<file path="src/rtl/cl_pkg.sv">
// Shared opcode constants and sequencer state encodings for the bit-serial
// arbitrated logic engine.
package cl_pkg;

   localparam logic [1:0] OP_AND = 2'b00;
   localparam logic [1:0] OP_OR  = 2'b01;
   localparam logic [1:0] OP_XOR = 2'b10;
   localparam logic [1:0] OP_NOT = 2'b11;

   typedef enum logic [1:0] {
      IDLE = 2'b00,
      RUN  = 2'b01,
      DONE = 2'b10
   } state_t;

endpackage

</file>
<file path="src/rtl/cl.sv">
// 1-bit logic unit: applies the selected opcode to a single bit pair.
module cl
   import cl_pkg::*;
(
   output logic       out,
   input  logic       a,
   input  logic       b,
   input  logic [1:0] s
);

   always_comb begin
      out = 1'b0;
      case (s)
         OP_AND:  out = a & b;
         OP_OR:   out = a | b;
         OP_XOR:  out = a ^ b;
         default: out = ~a;
      endcase
   end

endmodule

</file>
<file path="src/rtl/cl_arb_seq.sv">
// Two-requester round-robin arbiter feeding a bit-serial logic engine that
// processes one operand bit per cycle through a single shared 1-bit unit.
//
// state | meaning
// IDLE  | waiting for a request; grants combinationally and captures operands
// RUN   | one result bit per cycle, cnt = 0 .. W-1
// DONE  | one-cycle completion strobe to the owner, then back to IDLE
module cl_arb_seq
   import cl_pkg::*;
#(
   parameter int W = 8
) (
   input  logic         clk,
   input  logic         reset_n,
   input  logic         req0,
   input  logic         req1,
   input  logic [1:0]   op0,
   input  logic [1:0]   op1,
   input  logic [W-1:0] a0,
   input  logic [W-1:0] b0,
   input  logic [W-1:0] a1,
   input  logic [W-1:0] b1,
   output logic         gnt0,
   output logic         gnt1,
   output logic         busy,
   output logic         done0,
   output logic         done1,
   output logic [W-1:0] result,
   output logic         owner
);

   localparam int CW = (W > 1) ? $clog2(W) : 1;

   state_t          state_q, state_d;
   logic [1:0]      op_q;
   logic [W-1:0]    a_q, b_q, result_q;
   logic [CW-1:0]   cnt_q;
   logic            owner_q;
   logic            rr_q;      // requester favoured on a tie
   logic            grant;
   logic            sel;
   logic            bit_out;

   always_comb begin
      state_d = state_q;
      grant   = 1'b0;
      sel     = 1'b0;
      case (state_q)
         IDLE: begin
            if (req0 || req1) begin
               grant   = 1'b1;
               sel     = (req0 && req1) ? rr_q : req1;
               state_d = RUN;
            end
         end
         RUN: begin
            if (cnt_q == CW'(W - 1)) state_d = DONE;
         end
         DONE:    state_d = IDLE;
         default: state_d = IDLE;
      endcase
   end

   always_ff @(posedge clk) begin
      if (!reset_n) begin
         state_q  <= IDLE;
         op_q     <= OP_AND;
         a_q      <= '0;
         b_q      <= '0;
         result_q <= '0;
         cnt_q    <= '0;
         owner_q  <= 1'b0;
         rr_q     <= 1'b0;
      end else begin
         state_q <= state_d;
         if (grant) begin
            op_q    <= sel ? op1 : op0;
            a_q     <= sel ? a1 : a0;
            b_q     <= sel ? b1 : b0;
            cnt_q   <= '0;
            owner_q <= sel;
            rr_q    <= ~sel;
         end
         if (state_q == RUN) begin
            result_q[cnt_q] <= bit_out;
            cnt_q           <= cnt_q + CW'(1);
         end
      end
   end

   cl u_cl (
      .out (bit_out),
      .a   (a_q[cnt_q]),
      .b   (b_q[cnt_q]),
      .s   (op_q)
   );

   assign gnt0   = grant & ~sel & reset_n;
   assign gnt1   = grant &  sel & reset_n;
   assign busy   = (state_q != IDLE);
   assign done0  = (state_q == DONE) & ~owner_q & reset_n;
   assign done1  = (state_q == DONE) &  owner_q & reset_n;
   assign result = result_q;
   assign owner  = owner_q;

endmodule
</file>
<file path="config.mk">
export PLATFORM = ihp-sg13g2
export DESIGN_NAME = cl_arb_seq
export DESIGN_NICKNAME = d
export VERILOG_FILES = /design/src/rtl/cl_pkg.sv /design/src/rtl/cl.sv /design/src/rtl/cl_arb_seq.sv
export SDC_FILE = /design/constraint.sdc
export NUM_CORES = 1
export LEC_CHECK = 0
export BUFFER_PORTS_ARGS = -buffer_cell sg13g2_buf_2
export CAP_MARGIN = 40
export CORE_ASPECT_RATIO = 1.4
export CORE_MARGIN = 17
export CORE_UTILIZATION = 55
export DETAILED_ROUTE_END_ITERATION = 6
export GPL_ROUTABILITY_DRIVEN = 0
export PLACE_DENSITY_LB_ADDON = 0.08
export SYNTH_ARGS = -nofsm -noshare
export SYNTH_HDL_FRONTEND = slang
export SYNTH_SLANG_ARGS = --single-unit
</file>
<file path="constraint.sdc">
create_clock -name clk -period 2.04 [get_ports clk]
set_input_delay 0.408 -clock clk [delete_from_list [all_inputs] [get_ports clk]]
set_output_delay 0.408 -clock clk [all_outputs]
set_load 0.01 [all_outputs]
</file>
==> results of run 1 <==
-- path summary, 6_finish.rpt --
| kind | to | from | depth (start not counted) |
|---|---|---|---|
| max | result[5]$_SDFFE_PN0P_ | cnt_q[0]$_SDFFE_PN0P_ | 6 |
| min | result[2]$_SDFFE_PN0P_ | result[2]$_SDFFE_PN0P_ | 2 |
| max reg2reg | result[5]$_SDFFE_PN0P_ | cnt_q[0]$_SDFFE_PN0P_ | 6 |
| min reg2reg | result[2]$_SDFFE_PN0P_ | result[2]$_SDFFE_PN0P_ | 2 |
-- power by group --
| group | switching (W) | internal [W] |
|---|---|---|
| registers | 0.0000182 | 0.000921 |
| clock network | 0.000156 | 0.000172 |
| logic | 0.0000773 | 0.0000644 |
| total | 0.000251 | 0.00116 |
-- per-layer routing --
metal   global-route usage [%]  up-vias
Metal5                       0        -
Metal4                  0.0790        0
Metal3                    11.9       37
Metal2                    20.3      714
Metal1                       -      857
-- flip-flops by register name, summed over array words and instances, names as in the netlist --
signal and cells:
op_q 2, result 8, a_q 8, owner 1, state_q 2, b_q 8
rr_q 1, cnt_q 3
-- logic make-up after synthesis --
kind of cell / count (synthesis) / share of synthesized area, %
multiplexers: 6 / 6.05
flip-flops: 33 / 51.8
buffers and inverters: 22 / 5.94
other: 1 / 0.233
AO/OA/AOI/OAI: 55 / 17.2
AND/OR/NAND/NOR: 73 / 18.7
-- synth_stat cells (all sizes together) --
cell	instances
a22oi	19
a21o	1
nor2b	2
mux2	2
nor3	3
nand3	17
dfrbpq	33
nand2	32
a21oi	19
o21ai	16
and2	6
nand2b	1
inv	9
mux4	4
tiehi	1
or2	1
nor2	11
buf	13
-- layout make-up --
cell class                      instances  area, µm²
Clock buffer                            9        131
Clock inverter                          7       38.1
Fill cell                             300       1560
Inverter                                9       49.0
Multi-Input combinational cell        134       1310
Sequential cell                        33       1620
Tie cell                               33        240
Timing Repair Buffer                   65        568
-- critical path, delay by kind of cell, from the launching register on --
kind	cells	cell delay (ps)
AOI/OAI and AO/OA	2	480
DFF	1	320
muxes	2	440
and+or+nand+nor	2	160
-- cell usage in the layout, fill, tap and decap left out, drive strengths merged --
master  netlist  final
and2          6      6
mux2          2      2
a21oi        19     19
nand2        32     32
buf          13     74
nand3        17     17
dfrbpq       33     33
nand2b        1      1
o21ai        16     16
a22oi        19     19
a21o          1      1
inv           9     16
or2           1      1
tiehi         1     33
nor2         11     11
nor3          3      3
nor2b         2      2
mux4          4      4
-- per-stage QoR --
step / worst slack (ps) / cell area, µm²
floorplan: 727 / 3350
global placement: 578 / 3780
detailed placement: 530 / 3780
CTS: 521 / 3950
global route: 410 / 3950
finish: 505 / 3950
==> out/qor.yml, run 1 <==
outcome: "complete, no violations"
hold_ws_ps: 288
grt_pass1_wl_um: 10200
area_delta_synth_final_pct: 26.7
routed_wl_um: 6350
slew_violations: 0
grt_setup_unrepaired: "false"
fp.dieW_um: 97.6
cp-start-kind: "flop"
dp_cells: 274
synthTopCellsByArea: "dfrbpq_1 52%, nand2_1 7.4%, a22oi_1 6.6%"
first_iter_violations: 68
grt_pass1_vias: 1654
ys_seq_elements: 33
top_layer: "Metal4"
yosysWarnings: 1
grt_overflow_total: 0
htreeDepth: 3
fmax_mhz: 651
cts_setup_buffers: 0
power_w: 0.00141
metal3_length_um: 2720
finalNetCount: 325
hold_class: "flop to flop"
clk_pin_slew_ps: 40
reg2reg_slack_ps: 500
worstMarginPinSlew_ps: 429
crit_fanout: 8
via_count: 1608
taps: 0
cts_inserted_buffers: 9
hold_viol: 0
die_h_um: 123
io_buffers: 53
period_share_pct: 75.3
grt_util_all_layers_pct: 7.85
wl_metal4_um: 205
fin_util_pct: 71.7
ys_seq_area_share_pct: 51.8
drive_gt1_share_pct: 21.4
drv_fanout: 0
yosysTopAreaCell: "dfrbpq_1"
ir_worst_vdd_uv: 5180
clk_latency_ps: 210
post-route-min-period_ps: 1540
syn_avg_cell_area_um2: 16.4
cts_resized: 0
cts_hold_buf: 0
yosysTopAreaCellShare_pct: 51.8
p_leak_nw: 109
fin_setup_tns_ps: 0
cts.sinks: 33
yosysUniqueCellTypes: 21
critPathCaptureType: "flop"
cts.path.max_buffers: 2
setup_violations: 0
grt_max_degree: 9
max_stage_delay_ps: 340
firstDrtPassIters: 4
wire_per_inst_um: 21.9
dp_hpwl_um: 5180
vias_per_cell: 5.54
io_pins: 54
antenna_found_initial: 0
crit_type: "flop to flop"
core.rowCount: 23
antenna_cells: 0
start_util_pct: 56.6
fin_cells: 290
crit_arrival_ps: 1610
critical_path_required_ps: 2120
synth_area_um2: 3120
cp_cell_sequence: "mux4_1 -> mux2_1 -> nor2_1 -> nor2_1 -> o21ai_1 -> o21ai_1"
drv_cap: 0
syn_inst: 190
die_area_um2: 12000
slowest_stage: "o21ai_1"
max_slew_margin_pct: 82.9
drc: 0
core_um2: 5510
skew_ps: 4.78
wl_metal2_um: 3430
cts_tree: "done"
drtAntennaViolNets: 0
p_per_area_nw_per_um2: 356
cts_root_buffer: "buf_4"
(Power assumes the default switching activity.)
==> inputs of run 2 (changes only) <==
Settings changed: CORE_UTILIZATION 55 to 52.
Clock period 2.04 ns to 1.55 ns, I/O delays scaled along.
==> run 2 against run 1 <==
Net effect:
- clock skew fell by 0.56 ps
- register-to-register slack got worse by 310 ps
- non-clock buffer count rose by 5
- die area rose by 4.0%
- sequential power rose by 32%
- via count fell by 0.81%
- maximum frequency rose by 13%
- utilization fell by 0.95 points
- power rose by 32%
- cell count rose by 1.7%
- worst hold slack got worse by 6.7 ps
- clock power rose by 32%
- critical endpoint is now result[7]$_SDFFE_PN0P_
- largest cell class unchanged
- highest routed layer unchanged
==> out/qor.yml, run 2 (synthesis results as in run 1) <==
drv_fanout: 0  # unchanged
first_iter_violations: 109  # was 68
slew_violations: 0  # unchanged
final_common_cell: "buf_2"  # unchanged
drc: 0  # unchanged
hold_path_startpoint: "b1[5]"  # was result[2]$_SDFFE_PN0P_
crit_type: "flop to flop"  # unchanged
clk_pin_slew_ps: 40  # about the same
hold_class: "input port to flop"  # was flop to flop
via_count: 1595  # was 1608
area_delta_synth_final_pct: 27.9  # was 26.7%
worstMarginPinSlew_ps: 199  # was 429 ps
cts.path.max_buffers: 2  # unchanged
setup_violations: 0  # unchanged
wire_per_inst_um: 21.6  # was 21.9 µm
core_um2: 5630  # was 5510 µm²
start_util_pct: 55.4  # was 56.6%
fin_setup_tns_ps: 0  # unchanged
die_area_um2: 12500  # was 12000 µm²
grt_util_all_layers_pct: 7.57  # was 7.85%
finalInstanceArea_um2: 3990  # was 3950 µm²
antenna_found_initial: 0  # unchanged
cts_hold_buf: 0  # unchanged
outcome: "complete, no violations"  # unchanged
hold_viol: 0  # unchanged
firstDrtPassIters: 4  # unchanged
crit_fanout: 8  # unchanged
drtAntennaViolNets: 0  # unchanged
taps: 0  # unchanged
fin_util_pct: 70.8  # was 71.7%
r2r_start: "cnt_q[1]$_SDFFE_PN0P_"  # was cnt_q[0]$_SDFFE_PN0P_
crit_start: "cnt_q[1]$_SDFFE_PN0P_"  # was cnt_q[0]$_SDFFE_PN0P_
io_pins: 54  # unchanged
post-route-min-period_ps: 1360  # was 1540 ps
grt_pass1_wl_um: 10100  # was 10200 µm
reg2reg_depth: 7  # was 6
grt_max_degree: 9  # unchanged
period_share_pct: 87.4  # was 75.3%
reg2reg_slack_ps: 190  # was 500 ps
crit_buf_inv: 1  # was 0
path_delay_family: "multiplexers"  # was compound AO/OA/AOI/OAI gates
drive_gt1_share_pct: 21.0  # was 21.4%
dp_cells: 279  # was 274
finalNetCount: 330  # was 325
cp-start-kind: "flop"  # unchanged
cts_resized: 0  # unchanged
slowest_stage: "dfrbpq_1"  # was o21ai_1
power_w: 0.00186  # was 0.00141 W
placed_cell_area_um2: 3820  # was 3780 µm²
clk_latency_ps: 220  # was 210 ps
fin_cells: 295  # was 290
dp_hpwl_um: 5260  # was 5180 µm
die_h_um: 126  # was 123 µm
wl_metal2_um: 3740  # was 3430 µm
cts.sinks: 33  # unchanged
grt_setup_unrepaired: "false"  # unchanged
cts_inserted_buffers: 9  # unchanged
p_per_area_nw_per_um2: 466  # was 356 nW/µm²
critPathCaptureType: "flop"  # unchanged
metal3_length_um: 2440  # was 2720 µm
io_buffers: 53  # unchanged
routed_wl_um: 6360  # was 6350 µm
cts_tree: "done"  # unchanged
crit_arrival_ps: 1440  # was 1610 ps
cp_cell_sequence: "mux4_1 -> mux2_1 -> or2_1 -> a22oi_1 -> o21ai_1 -> buf_1 -> o21ai_1"  # was mux4_1 -> mux2_1 -> nor2_1 -> nor2_1 -> o21ai_1 -> o21ai_1
fp.dieW_um: 99.5  # was 97.6 µm
htreeDepth: 3  # unchanged
ir_worst_vdd_uv: 3480  # was 5180 µV
wl_metal4_um: 174  # was 205 µm
whs_path_depth: 3  # was 2
antenna_cells: 0  # unchanged
grt_pass1_vias: 1588  # was 1654
core.rowCount: 23  # unchanged
fmax_mhz: 738  # was 651 MHz
crit_path_frequent_cell: "o21ai_1"
skew_ps: 4.22  # was 4.78 ps
worstHoldEndpoint: "b_q[5]$_SDFFE_PN0P_"  # was result[2]$_SDFFE_PN0P_
grt_overflow_total: 0  # unchanged
max_stage_delay_ps: 290  # was 340 ps
drv_cap: 0  # unchanged
cts_setup_buffers: 0  # unchanged
r2r-end: "result[7]$_SDFFE_PN0P_"  # was result[5]$_SDFFE_PN0P_
critical_path_required_ps: 1640  # was 2120 ps
cts_root_buffer: "buf_4"  # unchanged
max_slew_margin_pct: 92.0  # was 82.9%
layout_common_cells: "53 x buf_2, 33 x dfrbpq_1, 33 x tiehi"  # unchanged
vias_per_cell: 5.41  # was 5.54
p_leak_nw: 118  # was 109 nW
cp_num_cells: 7  # was 6
==> run 2: changes by cell type in the layout (fill, tap and decap cells not counted) <==
cell,change
buf_1,+5
==> run 2: per-layer routing <==
metal	vias to the layer above	share of wire (%)	track usage (%)
Metal5	-	0	0
Metal4	0	2.7	0
Metal3	28	38	10.2
Metal2	694	59	21.2
Metal1	873	-	-
==> run 2: power breakdown <==
| part | internal (W) | switching [W] |
|---|---|---|
| clock | 0.000226 | 0.000208 |
| combinational | 0.0000879 | 0.000102 |
| sequential | 0.00121 | 0.0000242 |
==> run 2: through the flow <==
step           worst slack, ps  hold WS (ps)
2_1_floorplan              430           264
3_3_place_gp               263           275
3_5_place_dp               210           279
4_1_cts                    196           279
5_1_grt                   71.0           269
6_report                   195           282
==> run 2: worst max-delay path by stage <==
| stage | to | slack [ps] |
|---|---|---|
| final | result[7]$_SDFFE_PN0P_ | 190 |
| after global routing | result[6]$_SDFFE_PN0P_ | 70 |
| after CTS | result[6]$_SDFFE_PN0P_ | 200 |
| after detailed placement | result[6]$_SDFFE_PN0P_ | 210 |
| after global placement | result[6]$_SDFFE_PN0P_ | 260 |
| after floorplan | result[0]$_SDFFE_PN0P_ | 430 |
==> run 2: tightest hold or removal path, cell delays in order <==
cell and delay [ps]:
buf_2 50, a22oi_1 50, nand2_1 40
==> run 2: area by class of cell <==
cell class                      count  area [µm²]
Sequential cell                    33        1620
Inverter                            9        49.0
Timing Repair Buffer               70         604
Tie cell                           33         240
Clock buffer                        9         131
Multi-Input combinational cell    134        1310
Clock inverter                      7        38.1
Fill cell                         288        1650
==> inputs of run 3 (changes only) <==
Settings changed: RECOVER_POWER set to 100.
==> run 3 against run 2 <==
Net effect:
- worst hold slack about the same
- largest power group unchanged
- worst setup slack worse by 1.6 ps
- first-iteration DRC count up 17%
- non-clock buffer count unchanged
- via count down 0.19%
- clock skew about the same
- critical endpoint unchanged
==> out/qor.yml, run 3 (synthesis results as in run 1) <==
outcome: "complete, no violations"  # unchanged
fin_util_pct: 70.3  # was 70.8%
setup_violations: 0  # unchanged
routed_wl_um: 6350  # was 6360 µm
drv_fanout: 0  # unchanged
finalNetCount: 330  # unchanged
drv_cap: 0  # unchanged
max_slew_margin_pct: 92.0  # about the same
clk_latency_ps: 220  # about the same
period_share_pct: 87.5  # was 87.4%
grt_util_all_layers_pct: 7.57  # unchanged
start_util_pct: 55.4  # unchanged
drive_gt1_share_pct: 16.3  # was 21.0%
critical_path_required_ps: 1640  # about the same
cts_resized: 0  # unchanged
cts_root_buffer: "buf_4"  # unchanged
hold_viol: 0  # unchanged
cts_inserted_buffers: 9  # unchanged
ir_worst_vdd_uv: 3480  # about the same
wire_per_inst_um: 21.5  # was 21.6 µm
core.rowCount: 23  # unchanged
p_sw_w: 0.000332  # was 0.000334 W
grt_setup_unrepaired: "false"  # unchanged
die_h_um: 126  # unchanged
fin_cells: 295  # unchanged
fp.dieW_um: 99.5  # unchanged
p_leak_nw: 118  # about the same
final_common_cell: "buf_2"  # unchanged
dp_hpwl_um: 5260  # unchanged
power.share.switching_pct: 17.9  # about the same
drtAntennaViolNets: 0  # unchanged
clk_pin_slew_ps: 40  # about the same
layout_common_cells: "39 x buf_2, 33 x dfrbpq_1, 33 x tiehi"  # was 53 x buf_2, 33 x dfrbpq_1, 33 x tiehi
grt_pass1_wl_um: 10100  # unchanged
critPathCaptureType: "flop"  # unchanged
finalInstanceArea_um2: 3960  # was 3990 µm²
cts.path.max_buffers: 2  # unchanged
die_area_um2: 12500  # unchanged
taps: 0  # unchanged
fmax_mhz: 737  # was 738 MHz
hold_class: "input port to flop"  # unchanged
io_pins: 54  # unchanged
grt_pass1_vias: 1588  # unchanged
area_delta_synth_final_pct: 27.1  # was 27.9%
fillerInstances: 299  # was 288
crit_type: "flop to flop"  # unchanged
grt_overflow_total: 0  # unchanged
cp-start-kind: "flop"  # unchanged
grt_max_degree: 9  # unchanged
placed_cell_area_um2: 3820  # unchanged
fin_setup_tns_ps: 0  # unchanged
drc: 0  # unchanged
first_iter_violations: 128  # was 109
power_frac_comb_pct: 10.1  # was 10.2%
pwr-share-clk_pct: 23.3  # about the same
dp_cells: 279  # unchanged
cts_hold_buf: 0  # unchanged
p_per_area_nw_per_um2: 469  # was 466 nW/µm²
internal_power_w: 0.00152  # was 0.00153 W
vias_per_cell: 5.40  # was 5.41
io_buffers: 53  # unchanged
worstMarginPinSlew_ps: 201  # was 199 ps
skew_ps: 4.23  # was 4.22 ps
post-route-min-period_ps: 1360  # about the same
antenna_cells: 0  # unchanged
cts.sinks: 33  # unchanged
p_seq_share_pct: 66.6  # was 66.5%
htreeDepth: 3  # unchanged
core_um2: 5630  # unchanged
via_count: 1592  # was 1595
slew_violations: 0  # unchanged
hold_ws_ps: 281  # was 282 ps
cts_tree: "done"  # unchanged
firstDrtPassIters: 4  # unchanged
cts_setup_buffers: 0  # unchanged
antenna_found_initial: 0  # unchanged
crit_arrival_ps: 1440  # about the same
crit_fanout: 8  # unchanged
[run 3: changes by cell type in the layout (fill, tap and decap cells not counted)]
cell / previous run / this run
buf_1: 17 / 31
buf_2: 53 / 39
[run 3: metal layers]
layer	part of all wire, %	wire, µm	up-vias	track usage (%)
Metal1	-	-	873	-
Metal2	59	3730	689	21.2
Metal3	39	2450	30	10.2
Metal4	2.8	176	0	0
Metal5	0	0	-	0
[run 3: critical path, cell delays in order, from the launching register on]
cell and delay (ps):
dfrbpq_1 290, mux4_1 270, mux2_1 140, or2_1 110, a22oi_1 80, o21ai_1 60, buf_1 150, o21ai_1 120
[run 3: power groups by stage]
stage / clock [W] / sequential (W) / combinational (W)
floorplan: 0 / 0.00124 / 0.000127
global placement: 0 / 0.00125 / 0.000184
detailed placement: 0 / 0.00125 / 0.000188
CTS: 0.000443 / 0.00124 / 0.000189
global route: 0.000478 / 0.00124 / 0.000210
finish: 0.000433 / 0.00124 / 0.000188
[run 3: per-stage QoR]
step / power (W) / setup slack (ps)
floorplan: 0.00137 / 430
detailed placement: 0.00144 / 210
CTS: 0.00187 / 196
global route: 0.00193 / 71.0
global placement: 0.00143 / 263
finish: 0.00186 / 193
[run 3: layout make-up]
type                            instances  area, µm²  area share (%)
Inverter                                9       49.0            1.24
Sequential cell                        33       1620            40.8
Timing Repair Buffer                   70        579            14.6
Clock inverter                          7       38.1           0.962
Clock buffer                            9        131            3.30
Multi-Input combinational cell        134       1310            33.1
Tie cell                               33        240            6.04
[run 3: worst paths after layout]
path,from,to,slack [ps],cells past startpoint
setup / recovery,cnt_q[1]$_SDFFE_PN0P_,result[7]$_SDFFE_PN0P_,190,7
hold / removal,b1[5],b_q[5]$_SDFFE_PN0P_,280,3
setup reg to reg,cnt_q[1]$_SDFFE_PN0P_,result[7]$_SDFFE_PN0P_,190,7
hold reg to reg,result[5]$_SDFFE_PN0P_,result[5]$_SDFFE_PN0P_,290,2
